===== config.mk =====
export PLATFORM = asap7
export DESIGN_NAME = axi_wr_slave
export DESIGN_NICKNAME = d
export VERILOG_FILES = /design/src/rtl/axi_wr_slave.sv
export SDC_FILE = /design/constraint.sdc
export NUM_CORES = 1
export LEC_CHECK = 0
export BUFFER_PORTS_ARGS = -buffer_cell BUFx2_ASAP7_75t_R
export CORE_MARGIN = 2
export CORE_UTILIZATION = 54
export CORNER = TC
export CTS_CLUSTER_DIAMETER = 40
export CTS_CLUSTER_SIZE = 10
export DETAILED_ROUTE_END_ITERATION = 16
export PLACE_DENSITY = 0.8
export SYNTH_ARGS = -nofsm -noshare
export SYNTH_HDL_FRONTEND = slang
export SYNTH_SLANG_ARGS = --single-unit
export TNS_END_PERCENT = 20

===== constraint.sdc =====
# times in ps, capacitances in fF
create_clock -name aclk -period 380 [get_ports aclk]
set_input_delay 19 -clock aclk [delete_from_list [all_inputs] [get_ports aclk]]
set_output_delay 19 -clock aclk [all_outputs]
set_load 0.5 [all_outputs]

===== src/rtl/axi_wr_slave.sv =====
// AXI3 write-channel slave: AW command FIFO, W beat consumer with FIXED/INCR/WRAP
// address generation, registered memory write port and B response with SLVERR reporting.
module axi_wr_slave #(
    parameter int ADDR_W   = 32,
    parameter int DATA_W   = 32,
    parameter int ID_W     = 4,
    parameter int LEN_W    = 4,
    parameter int AW_DEPTH = 4
) (
    input  logic                aclk,
    input  logic                arst,
    input  logic [ID_W-1:0]     awid,
    input  logic [ADDR_W-1:0]   awaddr,
    input  logic [LEN_W-1:0]    awlen,
    input  logic [2:0]          awsize,
    input  logic [1:0]          awburst,
    input  logic                awvalid,
    output logic                awready,
    input  logic [ID_W-1:0]     wid,
    input  logic [DATA_W-1:0]   wdata,
    input  logic [DATA_W/8-1:0] wstrb,
    input  logic                wlast,
    input  logic                wvalid,
    output logic                wready,
    output logic [ID_W-1:0]     bid,
    output logic [1:0]          bresp,
    output logic                bvalid,
    input  logic                bready,
    output logic                mem_we,
    output logic [ADDR_W-1:0]   mem_addr,
    output logic [DATA_W-1:0]   mem_wdata,
    output logic [DATA_W/8-1:0] mem_wstrb
);

    localparam int PTR_W = $clog2(AW_DEPTH);

    typedef struct packed {
        logic [ID_W-1:0]   id;
        logic [ADDR_W-1:0] addr;
        logic [LEN_W-1:0]  len;
        logic [2:0]        size;
        logic [1:0]        burst;
    } cmd_t;

    typedef enum logic [1:0] {IDLE, DATA, RESP} state_t;

    cmd_t              fifo_mem [AW_DEPTH];
    logic [PTR_W:0]    wr_ptr, rd_ptr;
    logic              fifo_empty, fifo_full, push, pop, w_hs;
    cmd_t              head, cmd;
    state_t            state, state_next;
    logic [LEN_W-1:0]  beat;
    logic [ADDR_W-1:0] cur_addr, next_addr, bytes, span;
    logic              err, cmd_err, head_bad;

    function automatic logic check_cmd(cmd_t c);
        logic bad;
        bad = 1'b0;
        if (c.burst == 2'b11)
            bad = 1'b1;
        if ((32'd8 << c.size) > DATA_W)
            bad = 1'b1;
        if (c.burst == 2'b10) begin
            if (!(c.len == LEN_W'(1) || c.len == LEN_W'(3) || c.len == LEN_W'(7) || c.len == LEN_W'(15)))
                bad = 1'b1;
            if ((c.addr & ((ADDR_W'(1) << c.size) - ADDR_W'(1))) != '0)
                bad = 1'b1;
        end
        return bad;
    endfunction

    assign fifo_empty = (wr_ptr == rd_ptr);
    assign fifo_full  = (wr_ptr[PTR_W] != rd_ptr[PTR_W]) &&
                        (wr_ptr[PTR_W-1:0] == rd_ptr[PTR_W-1:0]);
    // A pop in the same cycle never frees room for the push: full blocks outright.
    assign awready    = !fifo_full && !arst;
    assign push       = awvalid && awready;
    assign pop        = (state == IDLE) && !fifo_empty;
    assign w_hs       = wvalid && wready;
    assign head       = fifo_mem[rd_ptr[PTR_W-1:0]];
    assign head_bad   = check_cmd(head);

    // NOTE: the FIFO storage carries no reset; the pointers alone decide which entries are valid.
    always_ff @(posedge aclk) begin
        if (push)
            fifo_mem[wr_ptr[PTR_W-1:0]] <= {awid, awaddr, awlen, awsize, awburst};
    end

    // NOTE: all sequential state uses non-blocking assignments so every register samples pre-edge values.
    always_ff @(posedge aclk or posedge arst) begin
        if (arst) begin
            wr_ptr <= '0;
            rd_ptr <= '0;
            state  <= IDLE;
        end else begin
            if (push)
                wr_ptr <= wr_ptr + (PTR_W+1)'(1);
            if (pop)
                rd_ptr <= rd_ptr + (PTR_W+1)'(1);
            state <= state_next;
        end
    end

    // NOTE: every output of this block gets a default first, so no path can infer a latch.
    always_comb begin
        state_next = state;
        wready     = 1'b0;
        bvalid     = 1'b0;
        bid        = '0;
        bresp      = 2'b00;
        case (state)
            IDLE: if (!fifo_empty) state_next = DATA;
            DATA: begin
                wready = 1'b1;
                if (w_hs && beat == cmd.len)
                    state_next = RESP;
            end
            RESP: begin
                bvalid = 1'b1;
                bid    = cmd.id;
                bresp  = err ? 2'b10 : 2'b00;
                if (bready)
                    state_next = IDLE;
            end
            default: state_next = IDLE;
        endcase
    end

    // Span is a power of two only for legal WRAP lengths; illegal ones never write.
    assign bytes = ADDR_W'(1) << cmd.size;
    assign span  = (ADDR_W'(cmd.len) + ADDR_W'(1)) << cmd.size;

    always_comb begin
        next_addr = cur_addr;
        case (cmd.burst)
            2'b01:   next_addr = (cur_addr & ~(bytes - ADDR_W'(1))) + bytes;
            2'b10:   next_addr = (cur_addr & ~(span - ADDR_W'(1))) |
                                 ((cur_addr + bytes) & (span - ADDR_W'(1)));
            default: next_addr = cur_addr;
        endcase
    end

    always_ff @(posedge aclk or posedge arst) begin
        if (arst) begin
            cmd       <= '0;
            beat      <= '0;
            cur_addr  <= '0;
            err       <= 1'b0;
            cmd_err   <= 1'b0;
            mem_we    <= 1'b0;
            mem_addr  <= '0;
            mem_wdata <= '0;
            mem_wstrb <= '0;
        end else begin
            mem_we <= 1'b0;
            if (pop) begin
                cmd      <= head;
                beat     <= '0;
                cur_addr <= head.addr;
                cmd_err  <= head_bad;
                err      <= head_bad;
            end
            if (w_hs) begin
                beat     <= beat + LEN_W'(1);
                cur_addr <= next_addr;
                // A bad command suppresses the whole burst; a wrong WID only drops its own beat.
                if (!cmd_err && wid == cmd.id) begin
                    mem_we    <= 1'b1;
                    mem_addr  <= cur_addr;
                    mem_wdata <= wdata;
                    mem_wstrb <= wstrb;
                end
                if (wid != cmd.id || wlast != (beat == cmd.len))
                    err <= 1'b1;
            end
            if (bvalid && bready)
                err <= 1'b0;
        end
    end

endmodule

# Word level (Yosys, flattened, before mapping)

Memories as Yosys holds them, arrays and structs flattened.
Cells that the tools add are included.

Divide/modulo/power cells: 0
$add $sub $neg: 9
$mul: 0
Order comparisons: 1
Shifts and indexed selects: 4
Multiplexer cells: 27
Reductions and logical operators: 22
Bitwise logic cells: 7
Equal/unequal tests: 21

Operator list:

| operator                                                                          | number |
|---|---|
| 32-bit AND                                                                        | 4 |
| 32-bit by 1-bit subtractor with 32-bit output (second input constant)             | 3 |
| 32-bit adder                                                                      | 2 |
| 32-bit two-way mux                                                                | 2 |
| 32-bit NOT                                                                        | 2 |
| 32-bit case mux with 2 select lines                                               | 1 |
| 1-bit by 3-bit left shift with 32-bit output (first input constant)               | 2 |
| 32-bit by 6-bit greater-than comparator with 1-bit output (second input constant) | 1 |
| 32-bit OR                                                                         | 1 |
| 32-bit nonzero test                                                               | 1 |
| 4-bit by 3-bit left shift with 32-bit output (first input constant)               | 1 |
| 5-bit by 3-bit left shift with 32-bit output                                      | 1 |
| 1-bit two-way mux                                                                 | 15 |
| 4-bit two-way mux                                                                 | 3 |
| 2-bit two-way mux                                                                 | 5 |
| 2-bit equality test (second input constant)                                       | 4 |
| 4-bit equality test                                                               | 2 |
| 1-bit logical AND                                                                 | 8 |
| 3-bit by 1-bit adder with 3-bit output (second input constant)                    | 2 |
| 2-bit != test (second input constant)                                             | 3 |
| 2-bit case mux with 3 select lines                                                | 1 |
| 4-bit by 1-bit adder with 5-bit output (second input constant)                    | 1 |
| 4-bit by 1-bit adder with 4-bit output (second input constant)                    | 1 |
| 2-bit by 1-bit equality test with 1-bit output (second input constant)            | 2 |
| 15 further kinds                                                                  | 23 |

Flip-flop bits (word level): 128
Input port bits: 91
Logic and storage cells: 107
Bits in read-only memories: 0
Bits in latches: 0
Memories: 1
Output and inout bits: 78
RAM bits: 180

Memory list:

| name     | words | bits a word | read ports | clocked after Yosys merged registers in | write ports | line | source |
|---|---|---|---|---|---|---|---|
| fifo_mem | 4     | 45          | 1          | 0                                       | 1           | 47   | `cmd_t fifo_mem [AW_DEPTH];` |

# Longest topological paths before layout

Gate-level depths: netlist (run 1).
An unclocked memory read counts as a cell.

Depth after elaboration: 12
Gate-level depth with buffers: 11
Gate-level depth less buffers: 8

# Least setup slack after synthesis (run 1)

OpenSTA, ideal clock, no wires.

Kind: register to register
Start point: register cmd[3] (netlist bit)
End point: register cur_addr[16]
Required time: 361.3 ps
Setup time: 18.7 ps
Data arrival time: 378.5 ps
Period minus slack after synthesis: 397.3 ps
Cell stages (with the launch flop): 11
Slack: -17.3 ps
Buffers on the path: 2
Cells stage by stage: DFFASRHQNx1 -> BUFx6f -> OA21x2 -> OR3x1 -> OR4x1 -> OA22x2 -> BUFx6f -> OR5x1 -> OR5x1 -> AOI21x1 -> AO21x2

Cells in the longest elaborated chain, start to end: 7
Elaborated cells on any way between the ends: 14
Those cells by class: add/sub: 4; shift: 2; mux: 2; bitwise: 6

RTL lines:

| what                                                                                                         | line          | source |
|---|---|---|
| start: declaration                                                                                           | 50            | `cmd_t head, cmd;` |
| start signal: assignment                                                                                     | 145           | `cmd <= '0;` |
| start signal: assignment                                                                                     | 157           | `cmd <= head;` |
| 1-bit by 3-bit left shift with 32-bit output or 5-bit by 3-bit left shift with 32-bit output (tied branches) | 130, 131      |  |
| 32-bit by 1-bit subtractor with 32-bit output, on equally long branches                                      | 136, 137, 138 |  |
| 32-bit NOT, on equally long branches                                                                         | 136, 137      |  |
| 32-bit AND, on equally long branches                                                                         | 136, 137      |  |
| 32-bit adder or 32-bit OR (tied branches)                                                                    | 136, 137      |  |
| 32-bit case mux with 2 select lines (*)                                                                      | 135           | `case (cmd.burst)` |
| 32-bit two-way mux (*)                                                                                       | 163           | `if (w_hs) begin` |
| end signal: assignment                                                                                       | 159           | `cur_addr <= head.addr;` |
| end signal: assignment                                                                                       | 165           | `cur_addr <= next_addr;` |
| end: declaration                                                                                             | 53            | `logic [ADDR_W-1:0] cur_addr, next_addr, bytes, span;` |

Every way passes the cells marked *; elsewhere a longest branch is shown, timed or not.
A chain may end at the register's enable or synchronous reset.

# Worst setup path after layout (run 1)

Start point: register cmd[2] (netlist bit)
End point: register cur_addr[16]

The elaborated chain is that of the path after synthesis.

==> reports/metrics.csv, run 1 <==
stage,metric,value,unit
run_status,status,"finished, violations left",
run_status,violations,setup timing,
logic_synthesis,yosys-top-cells-area,"DFFHQNx1, DFFASRHQNx1, AO21x1",
timing,rsz0062_at_grt,true,
logic_synthesis,yosysSeqAreaShare,0.435,
clocking,cts_tree,built,
worst_setup_path,slowest_delay,78,ps
logic_synthesis,yosys.area.top_type,DFFHQNx1,
timing,slew_headroom,0.368,
worst_setup_path,path_class,reg2reg,
timing,slew_viol_final,0,
min_path,worstHoldEndpoint,wr_ptr[0],
layout,utilization,0.684,
clocking,clock_tree.htree_level_count,2,
clocking,path_clk_slew,16,ps
logic_synthesis,syn_area,232,um^2
layout,fillCellCount,1946,
worst_setup_path,cp_max_fo,8,
placement,gp_congestion,0.573,
routing,drc,0,
worst_setup_path,end_kind,flop,
worst_setup_path,cp_top_family,simple AND/OR/NAND/NOR gates,
global_routing,grt_usage,0.105,
placement,port_buffers,167,
die,rows,76,
global_routing,grt_pass1_vias,16800,
worst_setup_path,crit_buf_inv,1,
routing,firstDrtPassIters,4,
timing,fin_skew,8.68,ps
routing,drtIter0Drc,448,
clocking,clock_sinks,308,
timing,timing.fmax,2.52,GHz
routing,post_drt_wl_per_cell,2.11,um
routing,ant_nets,0,
worst_setup_path,arrival,487,ps
timing,setup_viol,11,
logic_synthesis,synth-seq-cells,308,
min_path,worstHoldPathCells,6,
min_path,hp-start,awvalid,
timing,finalHoldViolations,0,
routing,dr_total_vias,18200,
pwr,power_density,21100,nW/um^2
global_routing,grt_pass1_wl,8590,um
die,start_util,0.548,
layout,diodes,0,
timing,worst_pin_slew,202,ps
worst_setup_path,cpMostUsedCell,OR3x1,
logic_synthesis,synth_cells,1750,
logic_synthesis,ys.flop_type,DFFHQNx1,
logic_synthesis,synth_top_area_share,0.226,
worst_setup_path,rr_endpoint,cur_addr[16],
routing,avgViaCountPerCell,7.03,
run,maxCapViolCount,0,
logic_synthesis,yosys_warnings,1,
clocking,cts_buffer_depth,3,
die,fp.dieW,24.7,um
die,design.die.area,611,um^2
worst_setup_path,required,470,ps
logic_synthesis,synth.distinct_cells,43,
worst_setup_path,timing.rr.start,cmd[2],
timing,fin_crit,397,ps
die,io_pins,169,
clocking,cts_made_buffers,36,
worst_setup_path,crit_chain,OA21x2 > OR3x1 > OR4x1 > OA22x2 > OR5x1 > BUFx3 > OR3x1 > AO21x1 > AO21x2,
placement,hpwl,3550,um
timing,setup_ws,-16.7,ps
layout,layout-drive-gt1-share,0.427,
logic_synthesis,synthTopCellsByCount,"AO21x1, NOR2x1, DFFHQNx1, INVx1, DFFASRHQNx1",
worst_setup_path,worstRegToRegCells,9,
pwr,power.total,6110,uW
worst_setup_path,reg2reg_setup_slack,-17,ps
routing,wl,5440,um
placement,dp_slack,-8.07,ps
global_routing,grt_overflow_total,0,
clocking,root_buffer,BUFx4,
logic_synthesis,yosysMostFrequentCell,AO21x1,
min_path,hold_path_class,in2reg,
clocking,clock_latency,101,ps
worst_setup_path,cp-start-kind,flop,
die,core_area,423,um^2
logic_synthesis,async_flop_share,0.416,
timing,fin_crit_sh,1.04,
global_routing,grt_max_degree,61,
layout,nets,2502,
layout,syn2layout_area_growth,24.9,%
die,die_h,24.7,um
pwr,vdd_drop_max,6640,uV
logic_synthesis,avgSynthCellArea,0.133,um^2
worst_setup_path,crit_slowest_cell,DFFASRHQNx1,
pwr,p_leak,0.232,uW
==> routing by layer <==
layer | GRT usage | routed length, um | vias to the layer above
M7 | 0 | 0 | -
M6 | 0 | 0 | 0
M5 | 0.0204 | 124 | 0
M4 | 0.0269 | 675 | 112
M3 | 0.213 | 2620 | 1247
M2 | 0.252 | 2020 | 9754
M1 | - | - | 7038
==> cells in the final DEF, fill, tap and decap left out, types with 27 or more instances in the layout <==
master       instances
NAND2x1            107
XNOR2x2             29
OA21x2             109
AND2x2              44
BUFx8               31
OR2x2               85
OAI21x1             42
BUFx3               77
BUFx2              535
DFFASRHQNx1        128
NOR2x1             213
OA211x2             58
DFFHQNx1           180
INVx1              150
TIEHIx1            128
AO21x1             285
OR3x1               33
BUFx6f              27
==> report_power, final <==
group          total [uW]  internal, uW  switching [uW]
sequential           2130          1760             361
clock                 699           373             326
combinational        3280          1780            1500
==> metrics by stage <==
step	instances	hold WS (ps)	TNS [ps]	cell area (um^2)
3_3_place_gp	2169	38.6	-0.358	256
3_5_place_dp	2169	39.6	-24.0	256
4_1_cts	2576	0.298	-57.8	289
2_1_floorplan	1877	15.6	-7.01	238
5_1_grt	2581	1.26	-185	290
6_report	2581	7.09	-88.4	290
==> final cells by class <==
class	count	area (um^2)	area share
Multi-Input combinational cell	1155	115	0.395
Sequential cell	308	101	0.349
Timing Repair Buffer	626	49.4	0.170
Clock buffer	54	7.65	0.0264
Inverter	155	6.90	0.0238
Tie cell	129	5.64	0.0195
Tap cell	152	4.43	0.0153
Clock inverter	2	0.190	0.000654
==> state kept, by name, summed over array words and instances, names as in the netlist <==
signal,count
beat,4
rd_ptr,3
cur_addr,32
err,1
cmd_err,1
mem_wstrb,4
cmd,13
fifo_mem,180
state,2
wr_ptr,3
mem_we,1
mem_wdata,32
mem_addr,32
==> worst min-delay path, stage by stage <==
cell     delay, ps
BUFx2           13
BUFx2           16
BUFx2           19
BUFx2           19
NAND2x1         10
XOR2x2          26
==> worst max-delay path by stage <==
stage                        end  cells after the start  startpoint
floorplan           cur_addr[18]                     10      cmd[3]
global placement    cur_addr[14]                      9      cmd[2]
detailed placement  cur_addr[14]                      9      cmd[2]
CTS                 cur_addr[14]                      9      cmd[2]
global route        cur_addr[16]                      9      cmd[2]
finish              cur_addr[16]                      9      cmd[2]
==> repair_timing <==
| item | in CTS | in global routing |
|---|---|---|
| pin swaps | 1 | 11 |
| endpoints found under the hold margin | 264 | 2 |
| setup buffers | 0 | 4 |
| hold buffers | 351 | 1 |
| setup endpoints to repair | 9 | 22 |
| resized for setup | 0 | 3 |
==> cell families (layout without fill, tap and decap cells) <==
kind of cell / after synthesis / in the layout / share of synthesized area
DFF: 308 / 308 / 0.435
xor gates and xnor gates: 38 / 38 / 0.0263
and+or+nand+nor: 545 / 545 / 0.211
AOI/OAI and AO/OA: 572 / 572 / 0.255
buffers and inverters: 285 / 837 / 0.0714
other: 2 / 129 / 0.000377
(Power assumes the default switching activity.)
==> run 2: changes to the inputs <==
CORE_UTILIZATION = 45   (was 54)
PLACE_DENSITY = 0.7   (was 0.8)
==> reports/metrics.csv, run 2 (same netlist as run 1, synthesis figures left out) <==
stage,metric,value,unit,change
timing,final.setup.tns,-0.891,ps,+87.6 ps
die,die_h,26.7,um,+8.0%
routing,drc,0,,unchanged
clocking,cts_made_buffers,36,,unchanged
clocking,root_buffer,BUFx8,,
timing,slew_headroom,0.315,,-0.0524
routing,avgViaCountPerCell,6.99,,-0.55%
pwr,swShare,0.351,,-0.00758
global_routing,grt_max_degree,70,,+15%
pwr,clkPwrFrac,0.164,,+0.050
timing,slew_viol_final,0,,unchanged
die,rows,83,,+9.2%
clocking,clock_tree.htree_level_count,2,,unchanged
die,start_util,0.458,,-0.0906
timing,setup_ws,-0.891,ps,+15.8 ps
pwr,power.total,6420,uW,+5.2%
pwr,pwr-share-seq,0.331,,-0.017
min_path,hp-start,awaddr[30],,
global_routing,grt_pass1_vias,16000,,-4.5%
routing,firstDrtPassIters,4,,unchanged
pwr,power.net_switching,2260,uW,+3.0%
die,core_area,507,um^2,+20%
layout,final_common_cell,BUFx2,,
routing,drtIter0Drc,390,,-13%
clocking,clock_sinks,308,,unchanged
routing,dr_total_vias,17800,,-1.7%
timing,fin_crit,381,ps,-15.8 ps
clocking,cts_tree,built,,
worst_setup_path,required,445,ps,-25 ps
global_routing,grt_overflow_total,0,,unchanged
die,io_pins,169,,unchanged
worst_setup_path,end_kind,flop,,
run_status,status,"finished, violations left",,
routing,post_drt_wl_per_cell,2.14,um,+1.3%
timing,fin_skew,10.2,ps,+1.48 ps
timing,timing.fmax,2.63,GHz,+4.1%
worst_setup_path,worstRegToRegCells,11,,+2
layout,largest_reg_flops,180,,unchanged
worst_setup_path,rr_endpoint,cur_addr[10],,
layout,final_cell_mix,"BUFx2, AO21x1, NOR2x1, DFFHQNx1, INVx1",,
layout,syn2layout_area_growth,25.8,%,
pwr,comb_power_share,0.505,,-0.032
global_routing,grt_usage,0.0899,,-0.0153
pwr,power_density,22000,nW/um^2,+4.4%
routing,wl,5450,um,+0.13%
layout,layout-drive-gt1-share,0.417,,-0.0104
clocking,clock_latency,94,ps,-8 ps
min_path,worstHoldPathCells,5,,-1
pwr,vdd_drop_max,7250,uV,+9.1%
timing,worst_pin_slew,219,ps,+16.8 ps
placement,port_buffers,167,,unchanged
timing,setup_viol,1,,-10
worst_setup_path,crit_slowest_cell,DFFASRHQNx1,,
layout,layout.cells.non_filler,2550,,-1.2%
pwr,p_leak,0.237,uW,+2.0%
clocking,cts_buffer_depth,3,,unchanged
min_path,worstHoldEndpoint,fifo_mem[3][39],,
worst_setup_path,cp-start-kind,flop,,
layout,final_area,292,um^2,+0.73%
placement,hpwl,3580,um,+1.1%
min_path,hold_path_class,in2reg,,
worst_setup_path,crit_chain,BUFx6f > BUFx6f > OR2x2 > OA211x2 > OR4x1 > AND5x1 > AND4x1 > BUFx3 > AO21x1 > AND4x1 > OAI22x1,,
worst_setup_path,path_class,reg2reg,,
worst_setup_path,cp_max_fo,16,,+8
global_routing,grt_pass1_wl,8400,um,-2.2%
placement,gp_congestion,0.571,,-0.37%
run,maxCapViolCount,0,,unchanged
placement,numPlacedInstances,2173,,+0.18%
pwr,p_int,4170,uW,+6.4%
die,design.die.area,713,um^2,+17%
worst_setup_path,arrival,446,ps,-41 ps
worst_setup_path,timing.rr.start,cmd[2],,
worst_setup_path,slowest_delay,64,ps,-15 ps
routing,ant_nets,0,,unchanged
layout,diodes,0,,unchanged
layout,nets,2461,,-1.6%
timing,fin_crit_sh,1.00,,-0.0415
placement,placed_cell_area,255,um^2,-0.34%
clocking,path_clk_slew,11,ps,-4 ps
run_status,violations,setup timing,,
timing,rsz0062_at_grt,true,,
worst_setup_path,reg2reg_setup_slack,-0.9,ps,+16 ps
timing,finalHoldViolations,0,,unchanged
die,fp.dieW,26.7,um,+8.0%
[run 2: how the worst max path moves through the flow]
stage                 from           end  slack (ps)  cells after the start
floorplan           cmd[3]  cur_addr[18]          -4                     10
global placement    cmd[2]  cur_addr[10]          -1                     10
finish              cmd[2]  cur_addr[10]        -0.9                     11
CTS                 cmd[2]  cur_addr[10]          -2                     11
detailed placement  cmd[2]  cur_addr[10]          -4                     10
global route        cmd[2]  cur_addr[31]         -10                      9
[run 2: layer usage]
metal	part of all wire	wire (um)	GRT usage	up-vias
M7	0	0	0	-
M6	0	0	0	0
M5	0.027	147	0.0204	0
M4	0.10	561	0.0214	119
M3	0.46	2510	0.174	1067
M2	0.41	2230	0.223	9696
M1	-	-	-	6952
[run 2: worst max-delay path: cells and delay by family, from the launching register on]
family | cells | cell delay (ps)
buffers and inverters | 3 | 71
DFF | 1 | 64
and+or+nand+nor | 5 | 139
AOI/OAI and AO/OA | 3 | 77
[run 2: repair_timing]
action	4_1_cts	5_1_grt
pin swaps	3	5
setup buffers	1	8
hold endpoints to repair	264	0
setup endpoints to repair	8	41
hold buffers	317	0
gates resized for setup	3	4
[run 2: power groups by stage]
stage / logic [uW] / registers (uW) / clock network [uW]
6_report: 3240 / 2130 / 1050
5_1_grt: 3390 / 2160 / 1100
4_1_cts: 3210 / 2130 / 1060
3_5_place_dp: 3060 / 2150 / 0
3_3_place_gp: 3030 / 2150 / 0
2_1_floorplan: 2570 / 2100 / 0
[run 2: area by class of cell]
cell class / instances / area [um^2]
clock buffer: 49 / 11.8
clock inverter: 3 / 0.962
fill: 2449 / 215
inverter: 155 / 6.88
multi-input combinational: 1155 / 115
sequential: 308 / 101
tap: 166 / 4.84
tie: 129 / 5.64
timing repair buffer: 585 / 46.0
[run 2: stage by stage]
step	util	setup WS [ps]	hold slack, ps
2_1_floorplan	-	-3.69	15.6
3_3_place_gp	0.503	-1.34	37.3
3_5_place_dp	0.503	-3.53	37.9
4_1_cts	0.574	-2.00	0.105
5_1_grt	0.575	-10.2	0.147
6_report	0.575	-0.891	4.51
==> run 3: changes to the inputs <==
REMOVE_ABC_BUFFERS = 1   (was unset)
==> reports/metrics.csv, run 3 (same netlist as run 1, synthesis figures left out) <==
stage,metric,value,unit,change
layout,syn2layout_area_growth,25.7,%,about the same
clocking,clock_latency,92,ps,about the same
timing,slew_headroom,0.474,,+0.158
die,start_util,0.458,,unchanged
min_path,worstHoldPathCells,5,,unchanged
routing,post_drt_wl_per_cell,2.16,um,+0.99%
clocking,clock_sinks,308,,unchanged
timing,worst_pin_slew,168,ps,-50.7 ps
run_status,status,"finished, violations left",,
worst_setup_path,reg2reg_setup_slack,-0.5,ps,about the same
global_routing,grt_pass1_wl,8520,um,+1.5%
run_status,violations,setup timing,,
layout,layout-drive-gt1-share,0.416,,-0.00108
clocking,cts_tree,built,,
layout,largest_reg_flops,180,,unchanged
placement,port_buffers,167,,unchanged
clocking,cts_buffer_depth,3,,unchanged
routing,firstDrtPassIters,4,,unchanged
worst_setup_path,end_kind,flop,,
pwr,vdd_drop_max,7590,uV,+4.8%
timing,whs,4.58,ps,+0.0686 ps
routing,avgViaCountPerCell,7.04,,+0.64%
timing,rsz0062_at_grt,true,,
timing,setup_ws,-0.472,ps,+0.420 ps
pwr,p_leak,0.237,uW,+0.23%
worst_setup_path,arrival,445,ps,about the same
routing,wl,5500,um,+0.95%
timing,finalHoldViolations,0,,unchanged
clocking,path_clk_slew,11,ps,about the same
timing,slew_viol_final,0,,unchanged
layout,nets,2453,,-0.33%
clocking,cts_made_buffers,36,,unchanged
die,fp.dieW,26.7,um,unchanged
timing,fin_crit,380,ps,-0.420 ps
die,die_h,26.7,um,unchanged
routing,drtIter0Drc,394,,+1.0%
global_routing,grt_overflow_total,0,,unchanged
layout,diodes,0,,unchanged
timing,fin_crit_sh,1.00,,-0.00110
die,io_pins,169,,unchanged
timing,fin_skew,9.33,ps,-0.832 ps
die,rows,83,,unchanged
timing,timing.fmax,2.63,GHz,+0.11%
worst_setup_path,required,445,ps,about the same
placement,gp_congestion,0.580,,+1.7%
worst_setup_path,cp_max_fo,16,,unchanged
routing,dr_total_vias,17900,,+0.60%
worst_setup_path,path_class,reg2reg,,
routing,ant_nets,0,,unchanged
routing,drc,0,,unchanged
clocking,root_buffer,BUFx8,,
worst_setup_path,cp-start-kind,flop,,
min_path,hold_path_class,in2reg,,
run,maxCapViolCount,0,,unchanged
layout,final_cell_mix,"BUFx2, AO21x1, NOR2x1, DFFHQNx1, INVx1",,
die,core_area,507,um^2,unchanged
pwr,power_density,22200,nW/um^2,+0.77%
placement,hpwl,3660,um,+2.0%
clocking,clock_tree.htree_level_count,2,,unchanged
global_routing,grt_max_degree,76,,+8.6%
layout,final_common_cell,BUFx2,,
global_routing,grt_pass1_vias,16300,,+1.9%
timing,setup_viol,2,,+1
worst_setup_path,worstRegToRegCells,7,,-4
global_routing,grt_usage,0.0912,,+0.00131
die,design.die.area,713,um^2,unchanged
layout,utilization,0.575,,about the same
==> run 3: changes by cell type in the layout (fill, tap and decap cells not counted), moves of 2 or more <==
cell	previous run	this run
BUFx6f	19	24
BUFx16f	31	33
NOR2x1	210	212
BUFx2	496	490
NOR2x2	3	1
==> run 3: path summary, 6_finish.rpt <==
check	start	endpoint
worst max-delay path	rd_ptr[0]	cur_addr[30]
worst min-delay path	awlen[1]	fifo_mem[2][6]
worst max register to register	rd_ptr[0]	cur_addr[30]
worst min register to register	cmd_err	cmd_err
max in group asynchronous	arst	mem_addr[3]
min in group asynchronous	arst	cur_addr[28]
==> run 3: area by class of cell <==
type	count	area, um^2
clock inverter	1	0.379
sequential	308	101
tie	129	5.64
inverter	155	6.90
fill	2546	215
multi-input combinational	1156	115
timing repair buffer	576	45.3
tap	166	4.84
clock buffer	58	13.0
==> run 3: timing repair <==
item                                    in CTS  in global routing
gates resized for setup                      3                  2
hold buffers                               303                  0
cloned                                       1                  1
setup buffers                                2                  3
pin swaps                                    4                  6
hold endpoints to repair                   248                  0
endpoints found under the setup margin       8                 21
==> run 3: metal layers <==
layer / up-vias / wire length, um / GRT usage
M3: 1103 / 2630 / 0.184
M5: 0 / 151 / 0.0214
M7: - / 0 / 0
M2: 9748 / 2100 / 0.214
M1: 6947 / - / -
M6: 0 / 0 / 0
M4: 143 / 615 / 0.0252
==> run 3: worst max-delay path, stage by stage (launching register included) <==
cell and delay (ps):
DFFASRHQNx1 82, XNOR2x2 39, AND2x2 24, AO21x1 28, OAI21x1 33, NAND2x1 77
NOR2x1 42, AOI22x1 22
==> run 3: stage by stage <==
stage / instance area [um^2] / cells / TNS (ps) / setup slack [ps] / power (uW)
after floorplan: 228 / 1747 / -128824 / -510 / 4600
after global placement: 255 / 2180 / -2.14 / -1.81 / 5190
after detailed placement: 255 / 2180 / -12.9 / -4.54 / 5220
after CTS: 291 / 2545 / -3.76 / -2.79 / 6450
after global routing: 292 / 2549 / -59.3 / -7.44 / 6690
final: 292 / 2549 / -0.655 / -0.472 / 6470
==> run 3: where the power goes <==
part	internal (uW)	leakage [uW]	total, uW	switching (uW)
Clock	691	0.0198	1090	400
Sequential	1770	0.0626	2130	353
Combinational	1750	0.155	3250	1500
Total	4220	0.237	6470	2250
